--- config.mk ---
export PLATFORM = asap7
export DESIGN_NAME = ps2_host_tx_flat
export DESIGN_NICKNAME = d
export VERILOG_FILES = /design/src/rtl/ps2_host_tx_if.sv /design/src/rtl/ps2_host_tx.sv /design/src/flat_wrapper.sv
export SDC_FILE = /design/constraint.sdc
export NUM_CORES = 1
export LEC_CHECK = 0
export ABC_AREA = 1
export BUFFER_PORTS_ARGS = -buffer_cell BUFx3_ASAP7_75t_R
export CAP_MARGIN = 30
export CORE_MARGIN = 1
export CORE_UTILIZATION = 55
export CORNER = BC
export DETAILED_ROUTE_END_ITERATION = 12
export GPL_ROUTABILITY_DRIVEN = 0
export PLACE_DENSITY = 0.73
export SYNTH_ARGS = -nofsm -noshare
export SYNTH_HDL_FRONTEND = slang
export SYNTH_SLANG_ARGS = --single-unit
--- constraint.sdc ---
# times in ps, capacitances in fF
create_clock -name clk -period 360 [get_ports clk]
set_clock_uncertainty 20 [all_clocks]
set_input_delay 18 -clock clk [delete_from_list [all_inputs] [get_ports clk]]
set_output_delay 18 -clock clk [all_outputs]
set_load 2 [all_outputs]
--- src/rtl/ps2_host_tx_if.sv ---
// Host-side command handshake for the PS/2 transmitter.
// master = command source, slave = ps2_host_tx.
interface ps2_host_tx_if;
    logic [7:0] tx_data;
    logic       tx_valid;
    logic       tx_ready;
    logic       busy;
    logic       done;
    logic       ack_err;
    logic       timeout;

    modport master (
        output tx_data,
        output tx_valid,
        input  tx_ready,
        input  busy,
        input  done,
        input  ack_err,
        input  timeout
    );

    modport slave (
        input  tx_data,
        input  tx_valid,
        output tx_ready,
        output busy,
        output done,
        output ack_err,
        output timeout
    );
endinterface

--- src/rtl/ps2_host_tx.sv ---
// Host-to-device PS/2 command transmitter.
// Open-drain only: *_oe=1 pulls a line low, 0 releases it.
module ps2_host_tx #(
    parameter int INHIBIT_CYCLES = 5000,
    parameter int FILTER_LEN     = 8,
    parameter int TIMEOUT_CYCLES = 1000000
) (
    input  logic         clk,
    input  logic         rst_n,
    ps2_host_tx_if.slave tx,
    input  logic         ps2clk,
    input  logic         ps2data,
    output logic         ps2clk_oe,
    output logic         ps2data_oe
);

    localparam int INH_W = $clog2(INHIBIT_CYCLES + 1);
    localparam int FLT_W = $clog2(FILTER_LEN + 1);
    localparam int TO_W  = $clog2(TIMEOUT_CYCLES + 1);

    localparam logic [INH_W-1:0] INH_LAST = INH_W'(INHIBIT_CYCLES - 1);
    localparam logic [FLT_W-1:0] FLT_LAST = FLT_W'(FILTER_LEN - 1);
    localparam logic [TO_W-1:0]  TO_LAST  = TO_W'(TIMEOUT_CYCLES - 1);

    typedef enum logic [2:0] {
        S_IDLE,
        S_INHIBIT,
        S_REQ,
        S_SEND,
        S_ACK,
        S_WAITIDLE
    } state_t;

    state_t            state_q, state_d;
    logic              clk_meta_q, clk_sync_q;
    logic              dat_meta_q, dat_sync_q;
    logic              filt_q, filt_d;
    logic [FLT_W-1:0]  fcnt_q, fcnt_d;
    logic              fall;
    logic [INH_W-1:0]  cnt_q, cnt_d;
    logic [TO_W-1:0]   to_q, to_d;
    logic [9:0]        shift_q, shift_d;
    logic [3:0]        bit_q, bit_d;
    logic              clk_oe_q, clk_oe_d;
    logic              dat_oe_q, dat_oe_d;
    logic              err_q, err_d;
    logic              done_q, done_d;
    logic              aerr_q, aerr_d;
    logic              tout_q, tout_d;
    logic              in_to;

    // Two-flop synchronizers; idle bus level is high.
    always_ff @(posedge clk or negedge rst_n) begin
        if (!rst_n) begin
            clk_meta_q <= 1'b1;
            clk_sync_q <= 1'b1;
            dat_meta_q <= 1'b1;
            dat_sync_q <= 1'b1;
        end else begin
            clk_meta_q <= ps2clk;
            clk_sync_q <= clk_meta_q;
            dat_meta_q <= ps2data;
            dat_sync_q <= dat_meta_q;
        end
    end

    // Clock deglitch: accept a new level after FILTER_LEN agreeing samples.
    always_comb begin
        filt_d = filt_q;
        fcnt_d = '0;
        fall   = 1'b0;
        if (clk_sync_q != filt_q) begin
            if (fcnt_q == FLT_LAST) begin
                filt_d = clk_sync_q;
                fall   = filt_q & ~clk_sync_q;
            end else begin
                fcnt_d = fcnt_q + 1'b1;
            end
        end
    end

    // Filter state.
    always_ff @(posedge clk or negedge rst_n) begin
        if (!rst_n) begin
            filt_q <= 1'b1;
            fcnt_q <= '0;
        end else begin
            filt_q <= filt_d;
            fcnt_q <= fcnt_d;
        end
    end

    // Timeout window covers the device-clocked part of the transfer.
    assign in_to = (state_q == S_SEND) ||
                   (state_q == S_ACK)  ||
                   (state_q == S_WAITIDLE);

    // Transfer sequencing, line control and status pulses.
    always_comb begin
        state_d  = state_q;
        cnt_d    = cnt_q;
        to_d     = to_q;
        shift_d  = shift_q;
        bit_d    = bit_q;
        clk_oe_d = clk_oe_q;
        dat_oe_d = dat_oe_q;
        err_d    = err_q;
        done_d   = 1'b0;
        aerr_d   = 1'b0;
        tout_d   = 1'b0;

        if (in_to && (to_q == TO_LAST)) begin
            clk_oe_d = 1'b0;
            dat_oe_d = 1'b0;
            tout_d   = 1'b1;
            state_d  = S_IDLE;
        end else begin
            unique case (state_q)
                S_IDLE: begin
                    clk_oe_d = 1'b0;
                    dat_oe_d = 1'b0;
                    if (tx.tx_valid) begin
                        shift_d  = {1'b1, ~^tx.tx_data, tx.tx_data};
                        cnt_d    = '0;
                        err_d    = 1'b0;
                        clk_oe_d = 1'b1;
                        state_d  = S_INHIBIT;
                    end
                end
                S_INHIBIT: begin
                    clk_oe_d = 1'b1;
                    if (cnt_q == INH_LAST) begin
                        dat_oe_d = 1'b1;
                        state_d  = S_REQ;
                    end else begin
                        cnt_d = cnt_q + 1'b1;
                    end
                end
                S_REQ: begin
                    clk_oe_d = 1'b0;
                    dat_oe_d = 1'b1;
                    to_d     = '0;
                    bit_d    = '0;
                    state_d  = S_SEND;
                end
                S_SEND: begin
                    to_d = to_q + 1'b1;
                    if (fall) begin
                        dat_oe_d = ~shift_q[0];
                        shift_d  = {1'b0, shift_q[9:1]};
                        bit_d    = bit_q + 1'b1;
                        if (bit_q == 4'd9) begin
                            state_d = S_ACK;
                        end
                    end
                end
                S_ACK: begin
                    to_d = to_q + 1'b1;
                    if (fall) begin
                        err_d   = dat_sync_q;
                        state_d = S_WAITIDLE;
                    end
                end
                S_WAITIDLE: begin
                    to_d = to_q + 1'b1;
                    if (filt_q && dat_sync_q) begin
                        done_d  = 1'b1;
                        aerr_d  = err_q;
                        state_d = S_IDLE;
                    end
                end
                default: begin
                    clk_oe_d = 1'b0;
                    dat_oe_d = 1'b0;
                    state_d  = S_IDLE;
                end
            endcase
        end
    end

    // State, counters and registered line/status outputs.
    always_ff @(posedge clk or negedge rst_n) begin
        if (!rst_n) begin
            state_q  <= S_IDLE;
            cnt_q    <= '0;
            to_q     <= '0;
            shift_q  <= '0;
            bit_q    <= '0;
            clk_oe_q <= 1'b0;
            dat_oe_q <= 1'b0;
            err_q    <= 1'b0;
            done_q   <= 1'b0;
            aerr_q   <= 1'b0;
            tout_q   <= 1'b0;
        end else begin
            state_q  <= state_d;
            cnt_q    <= cnt_d;
            to_q     <= to_d;
            shift_q  <= shift_d;
            bit_q    <= bit_d;
            clk_oe_q <= clk_oe_d;
            dat_oe_q <= dat_oe_d;
            err_q    <= err_d;
            done_q   <= done_d;
            aerr_q   <= aerr_d;
            tout_q   <= tout_d;
        end
    end

    assign ps2clk_oe   = clk_oe_q;
    assign ps2data_oe  = dat_oe_q;
    assign tx.tx_ready = (state_q == S_IDLE);
    assign tx.busy     = (state_q != S_IDLE);
    assign tx.done     = done_q;
    assign tx.ack_err  = aerr_q;
    assign tx.timeout  = tout_q;

endmodule
--- src/flat_wrapper.sv ---
// flat-port wrapper written by rule: the top's interface ports become plain ports
module ps2_host_tx_flat 
#(
    parameter int INHIBIT_CYCLES = 5000,
    parameter int FILTER_LEN     = 8,
    parameter int TIMEOUT_CYCLES = 1000000
)
  (clk, rst_n, ps2clk, ps2data, ps2clk_oe, ps2data_oe, tx_tx_data, tx_tx_valid, tx_tx_ready, tx_busy, tx_done, tx_ack_err, tx_timeout);
  ps2_host_tx_if tx_i ();
  input  logic clk;
  input  logic rst_n;
  input  logic ps2clk;
  input  logic ps2data;
  output logic ps2clk_oe;
  output logic ps2data_oe;
  input wire logic [$bits(tx_i.tx_data)-1:0] tx_tx_data;
  input wire logic [$bits(tx_i.tx_valid)-1:0] tx_tx_valid;
  output wire logic [$bits(tx_i.tx_ready)-1:0] tx_tx_ready;
  output wire logic [$bits(tx_i.busy)-1:0] tx_busy;
  output wire logic [$bits(tx_i.done)-1:0] tx_done;
  output wire logic [$bits(tx_i.ack_err)-1:0] tx_ack_err;
  output wire logic [$bits(tx_i.timeout)-1:0] tx_timeout;
  assign tx_i.tx_data = tx_tx_data;
  assign tx_i.tx_valid = tx_tx_valid;
  assign tx_tx_ready = tx_i.tx_ready;
  assign tx_busy = tx_i.busy;
  assign tx_done = tx_i.done;
  assign tx_ack_err = tx_i.ack_err;
  assign tx_timeout = tx_i.timeout;
  ps2_host_tx #(.INHIBIT_CYCLES(INHIBIT_CYCLES), .FILTER_LEN(FILTER_LEN), .TIMEOUT_CYCLES(TIMEOUT_CYCLES)) u_core (.clk(clk), .rst_n(rst_n), .tx(tx_i), .ps2clk(ps2clk), .ps2data(ps2data), .ps2clk_oe(ps2clk_oe), .ps2data_oe(ps2data_oe));
endmodule
==> flow_summary_export.csv, run 1 <==
group,metric,value,unit
cells_and_area,syn_to_final_growth,17.2,%
cts,path_clk_slew,17,ps
critical_path,end_kind,"flip-flop",
cts,cts-resized-gates,0,
timing,max_slew_margin,75.0,%
cts,worstSkewPairLatency,47,ps
global_routing,grt_max_degree,48,
logic_synthesis,synthTopCellsByCount,"67 x NAND2x1, 65 x DFFASRHQNx1, 61 x INVx1, 61 x NOR2x1, 52 x OAI21x1",
placement,placed_area,70.2,um2
job,maxCapViolations,0,
critical_path,arrival,316,ps
logic_synthesis,synth.top_cell.area_share,38.7,%
cts,clockBufferDepth,2,
routing,ant_nets,0,
cells_and_area,multiInputGateArea,34.8,um2
global_routing,grt_usage,8.62,%
floorplanning,die_h,12.8,um
floorplanning,pin_count,20,
floorplanning,core,113,um2
placement,dp.final_hpwl,809,um
logic_synthesis,ys_top_cells_by_area,"DFFASRHQNx1 39%, OAI21x1 9.5%, NAND2x1 9.2%",
cells_and_area,nFillCells,651,
routing,wl_m2,413,um
logic_synthesis,syn_inst,481,
floorplanning,start_util,56.5,%
routing,drt-initial-drc-count,70,
routing,drc,0,
timing,period_needed,303,ps
timing,post-route-period-util,84.2,%
routing,wl,1080,um
timing,drv_slew,0,
routing,routed-wl-m4,64,um
cts,clockRootBuffer,"BUFx4",
cts,cts_tree,"done",
timing,setup_violations,0,
logic_synthesis,ys.flop_type,"DFFASRHQNx1",
placement,io_buffer_count,19,
global_routing,grt_pass1_vias,4105,
critical_path,critPathKind,"reg -> reg",
min_path,hp-class,"in -> async",
global_routing,overflow,0,
routing,wl_m3,576,um
floorplanning,dieArea,163,um2
cts,htree_num_levels,3,
logic_synthesis,synth_largest_area_cell,"DFFASRHQNx1",
critical_path,cp_max_fo,10,
cells_and_area,fin_nets,616,
cells_and_area,num_antenna_cells,0,
power,p_leak,37.0,nW
cts,cts_buffers,9,
floorplanning,fp-row-count,39,
routing,vias,4352,
logic_synthesis,ys.warnings.count,1,
cells_and_area,register_area,24.6,um2
logic_synthesis,synth_most_common_cell,"NAND2x1",
logic_synthesis,synth_cell_type_count,33,
critical_path,cp.required,373,ps
logic_synthesis,syn-cell-area,63.6,um2
logic_synthesis,async_flop_share,100,%
timing,fmax,3300,MHz
critical_path,start_kind,"flip-flop",
global_routing,grt_pass1_wl,1850,um
routing,firstDrtPassIters,3,
power,peakVddDrop,8.57,mV
logic_synthesis,syn_avg_cell_area,0.132,um2
timing,tightest_slew,80.1,ps
cells_and_area,drive_gt1_share,22.0,%
critical_path,r2r_setup_slack,57,ps
run_status,outcome,"completed",
routing,vias_per_cell,6.34,
timing,rsz0062_at_grt,"no",
timing,final_hold_viol_count,0,
floorplanning,die_w,12.8,um
timing,setup_tns,0,ps
cells_and_area,design_area,74.5,um2
routing,routedWlPerCell,1.58,um
power,power_density,18000,nW/um2
logic_synthesis,synth-seq-area-share,38.7,%
logic_synthesis,ys_ff_latch,65,
cts,numClockSinks,65,
## cells by family after synthesis
| family | after synthesis | synth area share [%] |
|---|---|---|
| other cells | 1 | 0.0687 |
| buf+inv | 79 | 6.44 |
| flops | 65 | 38.7 |
| simple gates | 218 | 33.4 |
| compound gates | 107 | 18.6 |
| xor+xnor | 11 | 2.77 |
## metal layers
metal	up-vias	global-route usage (%)	share of wire, %
M4	31	2.21	5.9
M1	1724	-	-
M6	0	0	0
M3	176	18.3	53
M7	-	0	0
M5	0	2.43	2.5
M2	2421	19.2	38
## per-stage QoR
step	cells	util [%]	hold slack, ps	total power, W	worst slack, ps
after floorplan	545	-	-27.8	0.00103	100
after global placement	637	62.1	-1.76	0.00110	68.1
after detailed placement	638	62.4	-1.75	0.00111	61.6
after CTS	686	66.2	1.71	0.00135	58.1
after global routing	686	66.2	1.58	0.00139	47.9
final	686	66.2	1.97	0.00134	56.8
## what timing repair did
item,CTS,global route
setup buffers,0,0
hold buffers,32,0
endpoints found under the hold margin,76,0
## worst max-delay path: stages, from the launching register on
cell and delay, ps:
DFFASRHQNx1 62, INVx3 17, AND3x1 49, NOR2x2 26, INVx5 14, OAI21x1 31
INVx3 23, NAND2x2 14, AND2x2 21, NOR2x2 7
## sequential cells by signal, indices dropped and copies added, names as in the netlist, 3 cells and up
name	cells
u_core.bit_q	4
u_core.cnt_q	13
u_core.fcnt_q	4
u_core.shift_q	10
u_core.state_q	3
u_core.to_q	20
## final timing paths
check | from | to | cells past startpoint
worst min-delay path | rst_n | u_core.shift_q[3] | 5
worst max register to register | u_core.state_q[1] | u_core.to_q[11] | 9
max in group asynchronous | rst_n | u_core.dat_meta_q | 6
min in group clk | tx_tx_valid | u_core.ps2clk_oe | 6
worst min register to register | u_core.dat_meta_q | u_core.dat_sync_q | 1
worst max-delay path | u_core.state_q[1] | u_core.to_q[11] | 9
## report_power, final
group	total (W)	leakage, nW	switching, W	internal, W
registers	0.000404	6.93	0.0000843	0.000319
logic	0.000712	28.5	0.000459	0.000253
clock network	0.000230	1.61	0.000104	0.000126
## cells in the final DEF (no fill, tap or decap)
cell | synthesis | routed
NAND2x1 | 67 | 67
DFFASRHQNx1 | 65 | 65
TIEHIx1 | 1 | 65
INVx1 | 61 | 61
NOR2x1 | 61 | 61
OAI21x1 | 52 | 52
BUFx2 | 6 | 32
AND3x1 | 25 | 25
AND2x2 | 23 | 23
BUFx3 | 1 | 23
AO21x1 | 22 | 22
AOI21x1 | 20 | 20
NAND3x1 | 17 | 17
OA21x2 | 9 | 9
BUFx4 | 0 | 9
XOR2x2 | 6 | 6
INVx3 | 3 | 5
XNOR2x2 | 5 | 5
NOR3x1 | 5 | 5
INVx2 | 4 | 4
NAND2x2 | 4 | 4
OR4x1 | 4 | 4
AND4x1 | 3 | 3
NOR2x2 | 3 | 3
OR2x2 | 3 | 3
AND5x1 | 2 | 2
INVx4 | 1 | 2
AOI22x1 | 2 | 2
BUFx8 | 0 | 2
BUFx12 | 0 | 2
INVx5 | 1 | 1
OR3x1 | 1 | 1
AOI211x1 | 1 | 1
AO22x1 | 1 | 1
BUFx16f | 0 | 1
## cell type report
type | count | share of cell area (%)
clock buffers | 13 | 2.33
multi-input cells | 336 | 46.7
repair buffers | 56 | 6.26
flip-flops and latches | 65 | 33.1
inverters | 70 | 4.44
well taps | 78 | 3.05
tie cells | 65 | 3.81
clock inverters | 3 | 0.313
Power figures use the tool's default switching activity.
==> run 2, diff against run 1 <==
ABC_AREA = 0   (was 1)
PLACE_DENSITY = 0.74   (was 0.73)
clock period = 280 ps   (was 360 ps; I/O delays follow)
==> run 2 against run 1 <==
Compared with the run above:
- worst hold slack gained 3.3 ps
- count of clock-buffer cells in the layout grew 2
- register-to-register slack lost 42 ps
- combinational power shrank 87%
- cell count shrank 14%
- via count shrank 9.8%
- sequential power shrank 38%
- area after synthesis shrank 15%
- sequential share of layout area grew 4.4 points
- sequential cell count is the same
- largest cell class unchanged
==> flow_summary_export.csv, run 2 <==
group,metric,value,unit
run_status,outcome,"completed",
critical_path,cp.required,293,ps
placement,io_buffer_count,19,
cells_and_area,finalNonFillerCells,589,
critical_path,cpPeakStageDelay,57,ps
logic_synthesis,ys_ff_latch,65,
logic_synthesis,syn_avg_cell_area,0.144,um2
critical_path,critPathKind,"reg -> reg",
critical_path,r2r_start,"u_core.to_q[7]",
floorplanning,core,96.1,um2
floorplanning,die_w,11.9,um
critical_path,arrival,278,ps
cells_and_area,syn_to_final_growth,21.3,%
floorplanning,fp-row-count,36,
cts,worstSkewPairLatency,46,ps
cts,cts_tree,"done",
cts,cts_buffers,9,
global_routing,grt_max_degree,34,
logic_synthesis,synth-seq-area-share,45.5,%
logic_synthesis,syn-cell-area,54.2,um2
routing,drc,0,
power,peakVddDrop,2.94,mV
routing,routedWlPerCell,1.63,um
logic_synthesis,async_flop_share,100,%
power,comb_power_share,15.7,%
cts,path_clk_slew,23,ps
timing,setup_violations,0,
logic_synthesis,synth.top_cell.area_share,45.5,%
cts,numClockSinks,65,
logic_synthesis,syn_inst,377,
logic_synthesis,synthTopCellsByCount,"65 x DFFASRHQNx1, 32 x INVx1, 29 x NAND2x1, 25 x AO21x1, 23 x AND3x1",
power,p_leak,36.5,nW
power,switching_share,30.1,%
min_path,holdPathEnd,"u_core.dat_meta_q",
routing,drt-initial-drc-count,84,
routing,ant_nets,0,
routing,vias,3924,
cells_and_area,largest_registers,"u_core.to_q: 20 flops, u_core.cnt_q: 13 flops, u_core.shift_q: 10 flops",
critical_path,start_kind,"flip-flop",
critical_path,rr_endpoint,"u_core.to_q[16]",
placement,place_ws,19.0,ps
timing,hold-worst-slack,5.27,ps
timing,max_slew_margin,62.2,%
critical_path,cp_max_fo,6,
timing,post-route-period-util,94.8,%
cells_and_area,final_cell_mix,"65 x DFFASRHQNx1, 65 x TIEHIx1, 54 x BUFx2",
routing,wl_m2,368,um
timing,final_hold_viol_count,0,
routing,wl,962,um
timing,rsz0062_at_grt,"no",
routing,routed-wl-m4,75,um
min_path,hold_depth,6,
timing,drv_slew,0,
cells_and_area,design_area,65.7,um2
critical_path,crit_path_frequent_cell,"OR4x1",
logic_synthesis,ys_top_cells_by_area,"DFFASRHQNx1 45%, OAI21x1 4.7%, NAND2x1 4.7%",
logic_synthesis,synth_cell_type_count,32,
routing,highest_layer,"M5",
global_routing,overflow,0,
power,p_int,0.000410,W
critical_path,end_kind,"flip-flop",
critical_path,r2r_cells,6,
logic_synthesis,synth_most_common_cell,"DFFASRHQNx1",
cells_and_area,largest_register,"u_core.to_q",
routing,wl_m3,498,um
logic_synthesis,synth_largest_area_cell,"DFFASRHQNx1",
timing,tightest_slew,121,ps
logic_synthesis,ys.flop_type,"DFFASRHQNx1",
min_path,hp-start,"ps2data",
floorplanning,die_h,11.9,um
placement,dp.final_hpwl,670,um
critical_path,r2r_setup_slack,15,ps
routing,firstDrtPassIters,3,
routing,vias_per_cell,6.66,
critical_path,slowest_stage,"DFFASRHQNx1",
power,pwr-share-seq,43.0,%
floorplanning,start_util,56.4,%
min_path,hp-class,"in -> reg",
cells_and_area,num_antenna_cells,0,
cts,clockRootBuffer,"BUFx2",
cells_and_area,fin_nets,525,
power,power_density,8930,nW/um2
power,p_switching,0.000176,W
cts,clockBufferDepth,2,
cells_and_area,largest_register_ffs,20,
floorplanning,pin_count,20,
job,maxCapViolations,0,
power,p_clk_share,41.3,%
global_routing,grt_pass1_vias,3694,
cells_and_area,drive_gt1_share,34.8,%
timing,setup_tns,0,ps
placement,dp_cells,531,
global_routing,grt_pass1_wl,1640,um
timing,setup_ws,14.6,ps
placement,placed_area,61.1,um2
floorplanning,dieArea,142,um2
cts,cts_setup_buffers,0,
timing,fmax,3770,MHz
logic_synthesis,ys.warnings.count,1,
critical_path,crit_chain,"OR4x1 -> OR4x1 -> AO211x2 -> OR5x1 -> XOR2x2 -> AND2x2",
global_routing,grt_usage,8.93,%
timing,period_needed,265,ps
cts,htree_num_levels,3,
[run 2: cell count changes after synthesis, moves of 5 or more]
cell / previous run / this run
OR2x2: 3 / 11
NAND3x1: 17 / 0
NOR2x1: 61 / 18
BUFx2: 6 / 17
OR4x1: 4 / 16
OA21x2: 9 / 21
NAND2x1: 67 / 29
INVx1: 61 / 32
OAI21x1: 52 / 22
AOI21x1: 20 / 4
OA211x2: 0 / 6
OR5x1: 0 / 5
OR3x1: 1 / 20
[run 2: kinds of logic after synthesis]
group	share of synthesized area [%]
DFF	45.5
xor gates and xnor gates	5.03
other	0.0807
buffers and inverters	5.30
and+or+nand+nor	26.3
AOI/OAI and AO/OA	17.8
[run 2: metal layers]
metal | GRT usage, % | up-vias
M7 | 0 | -
M6 | 0 | 0
M5 | 2.37 | 0
M4 | 2.17 | 22
M3 | 18.6 | 197
M2 | 20.5 | 2200
M1 | - | 1505
[run 2: worst max path at each step]
stage / start / to / cells past startpoint / slack, ps
2_1_floorplan: u_core.to_q[16] / u_core.shift_q[0] / 7 / 22
3_3_place_gp: u_core.to_q[7] / u_core.to_q[16] / 6 / 21
3_5_place_dp: u_core.to_q[7] / u_core.to_q[16] / 6 / 19
4_1_cts: u_core.to_q[7] / u_core.to_q[16] / 6 / 15
5_1_grt: u_core.to_q[7] / u_core.to_q[16] / 6 / 8
6_report: u_core.to_q[7] / u_core.to_q[16] / 6 / 15
[run 2: timing repair]
item | 4_1_cts | 5_1_grt
endpoints found under the hold margin | 79 | 3
gates resized for setup | 0 | 0
hold buffers | 40 | 2
[run 2: worst max-delay path, delay by kind of cell, from the launching register on]
kind / cells / cell delay [ps]
simple gates: 4 / 123
xor+xnor: 1 / 31
compound gates: 1 / 23
flops: 1 / 57
[run 2: power groups by stage]
stage	clock network (W)	logic, W	registers [W]
final	0.000243	0.0000920	0.000252
after global routing	0.000256	0.0000965	0.000253
after CTS	0.000244	0.0000909	0.000252
after detailed placement	0	0.0000773	0.000260
after global placement	0	0.0000749	0.000259
after floorplan	0	0.0000592	0.000258
[run 2: through the flow]
stage	util [%]	power, W
after floorplan	-	0.000317
after global placement	63.3	0.000334
after detailed placement	63.6	0.000337
after CTS	68.3	0.000588
after global routing	68.4	0.000606
final	68.4	0.000587
[run 2: cell type report]
cell class                      instances  area, um2
Clock buffer                           15       1.52
Clock inverter                          1     0.0729
Tap cell                               72       2.10
Fill cell                             511       30.3
Multi-Input combinational cell        260       26.6
Tie cell                               65       2.84
Timing Repair Buffer                   79       6.53
Inverter                               32       1.40
Sequential cell                        65       24.6
==> run 3, diff against run 2 <==
BUFFER_PORTS_ARGS = default   (was -buffer_cell BUFx3_ASAP7_75t_R)
DONT_BUFFER_PORTS = 1   (was default)
PLACE_DENSITY = 0.72   (was 0.74)
TNS_END_PERCENT = 30   (was default)
==> run 3 against run 2 <==
Compared with the run above:
- die area unchanged
- routed wire length increased by 1.6%
- non-clock buffer count shrank 6
- via count down 1.7%
- critical path type unchanged
- critical endpoint is now u_core.shift_q[1]
- largest power group unchanged
==> flow_summary_export.csv, run 3 (same netlist as run 2, synthesis figures left out) <==
group,metric,value,unit
routing,routed-wl-m4,73,um
cts,numClockSinks,65,
critical_path,cpPeakStageDelay,58,ps
routing,ant_nets,0,
routing,vias_per_cell,6.62,
routing,highest_layer,"M5",
global_routing,grt_pass1_vias,3590,
floorplanning,core,96.1,um2
floorplanning,dieArea,142,um2
cts,clockBufferDepth,2,
cts,cts_tree,"done",
floorplanning,fp-row-count,36,
cells_and_area,register_area,24.6,um2
timing,drv_slew,0,
global_routing,overflow,0,
timing,hold-worst-slack,3.59,ps
critical_path,arrival,281,ps
timing,max_slew_margin,76.5,%
critical_path,crit_chain,"INVx1 -> OR5x1 -> NOR3x2 -> AO221x1 -> BUFx3 -> OA21x2 -> BUFx2",
critical_path,start_kind,"flip-flop",
cts,htree_num_levels,3,
cts,cts_buffers,9,
timing,setup_violations,0,
routing,wl_m2,371,um
routing,drt-initial-drc-count,82,
cells_and_area,syn_to_final_growth,20.2,%
placement,io_buffer_count,0,
power,peakVddDrop,3.44,mV
routing,routedWlPerCell,1.68,um
critical_path,cp_max_fo,18,
critical_path,end_kind,"flip-flop",
cells_and_area,num_antenna_cells,0,
placement,placed_area,59.0,um2
floorplanning,die_h,11.9,um
timing,post-route-period-util,95.9,%
cts,path_clk_slew,24,ps
job,maxCapViolations,0,
critical_path,critPathKind,"reg -> reg",
timing,setup_tns,0,ps
routing,firstDrtPassIters,4,
cells_and_area,nFillCells,487,
cells_and_area,design_area,65.1,um2
run_status,outcome,"completed",
floorplanning,die_w,11.9,um
cts,worstSkewPairLatency,46,ps
critical_path,crit_buf_inv,3,
routing,wl,977,um
timing,tightest_slew,75.3,ps
cells_and_area,largest_register,"u_core.to_q",
timing,rsz0062_at_grt,"no",
timing,fmax,3720,MHz
critical_path,slowest_stage,"DFFASRHQNx1",
routing,vias,3857,
timing,final_hold_viol_count,0,
power,p_leak,35.7,nW
routing,wl_m3,507,um
cells_and_area,final_common_cell,"BUFx2",
power,power_density,9020,nW/um2
cells_and_area,multiInputGateArea,26.8,um2
floorplanning,start_util,56.4,%
cells_and_area,final_cell_mix,"68 x BUFx2, 65 x DFFASRHQNx1, 65 x TIEHIx1",
placement,dp.final_hpwl,653,um
global_routing,grt_max_degree,66,
critical_path,crit_family,"simple AND/OR/NAND/NOR gates",
routing,drc,0,
cells_and_area,largest_register_ffs,20,
cells_and_area,largest_registers,"u_core.to_q: 20 flops, u_core.cnt_q: 13 flops, u_core.shift_q: 10 flops",
timing,period_needed,269,ps
global_routing,grt_usage,8.88,%
cells_and_area,finalNonFillerCells,583,
min_path,hp-class,"in -> async",
critical_path,cp.required,292,ps
cells_and_area,fin_nets,519,
timing,setup_ws,11.4,ps
cells_and_area,drive_gt1_share,34.2,%
placement,dp_cells,510,
floorplanning,pin_count,20,
cts,clockRootBuffer,"BUFx2",
placement,place_ws,23.3,ps
global_routing,grt_pass1_wl,1620,um
==> run 3: cell count changes in the layout (fill, tap and decap cells not counted), sizes merged <==
cell / previous run / this run
BUF: 94 / 88
==> run 3: cell type report <==
cell class              count  share of cell area (%)
multi-input cells         260                    41.1
flip-flops and latches     65                    37.8
repair buffers             73                    8.91
tie cells                  65                    4.36
well taps                  72                    3.22
clock buffers              15                    2.33
inverters                  32                    2.15
clock inverters             1                   0.112
==> run 3: worst register-to-register path: stages, from the launching register on <==
cell	delay, ps
DFFASRHQNx1	58
INVx1	14
OR5x1	47
NOR3x2	24
AO221x1	26
BUFx3	26
OA21x2	28
BUFx2	13
==> run 3: per-stage QoR <==
stage	utilization, %	total power, W
floorplan	-	0.000317
global placement	61.4	0.000320
detailed placement	61.4	0.000321
CTS	67.0	0.000587
global route	67.8	0.000607
finish	67.8	0.000588
==> run 3: what timing repair did <==
item                       CTS  global route
resized for setup            0             1
setup endpoints to repair    0             8
hold endpoints to repair    92            24
setup buffers                0             0
hold buffers                51             5
==> run 3: path summary, 6_finish.rpt <==
| path | startpoint | end | slack (ps) | cells after the start |
|---|---|---|---|---|
| min in group clk | ps2data | u_core.dat_meta_q | 4 | 6 |
| max in group asynchronous | rst_n | u_core.to_q[0] | 179 | 7 |
| worst max-delay path | u_core.to_q[6] | u_core.shift_q[1] | 11 | 7 |
| worst min-delay path | rst_n | u_core.dat_meta_q | 4 | 6 |
| worst min register to register | u_core.dat_meta_q | u_core.dat_sync_q | 12 | 1 |
| worst max register to register | u_core.to_q[6] | u_core.shift_q[1] | 11 | 7 |
==> run 3: layer usage <==
layer	GRT usage [%]	vias up
M5	2.76	0
M2	20.1	2166
M1	-	1492
M4	1.82	29
M7	0	-
M3	18.7	170
M6	0	0
==> run 3: power by group <==
group	switching (W)	total [W]	internal (W)
Clock	0.000123	0.000245	0.000122
Sequential	0.0000177	0.000253	0.000235
Combinational	0.0000376	0.0000906	0.0000529
Total	0.000178	0.000588	0.000410
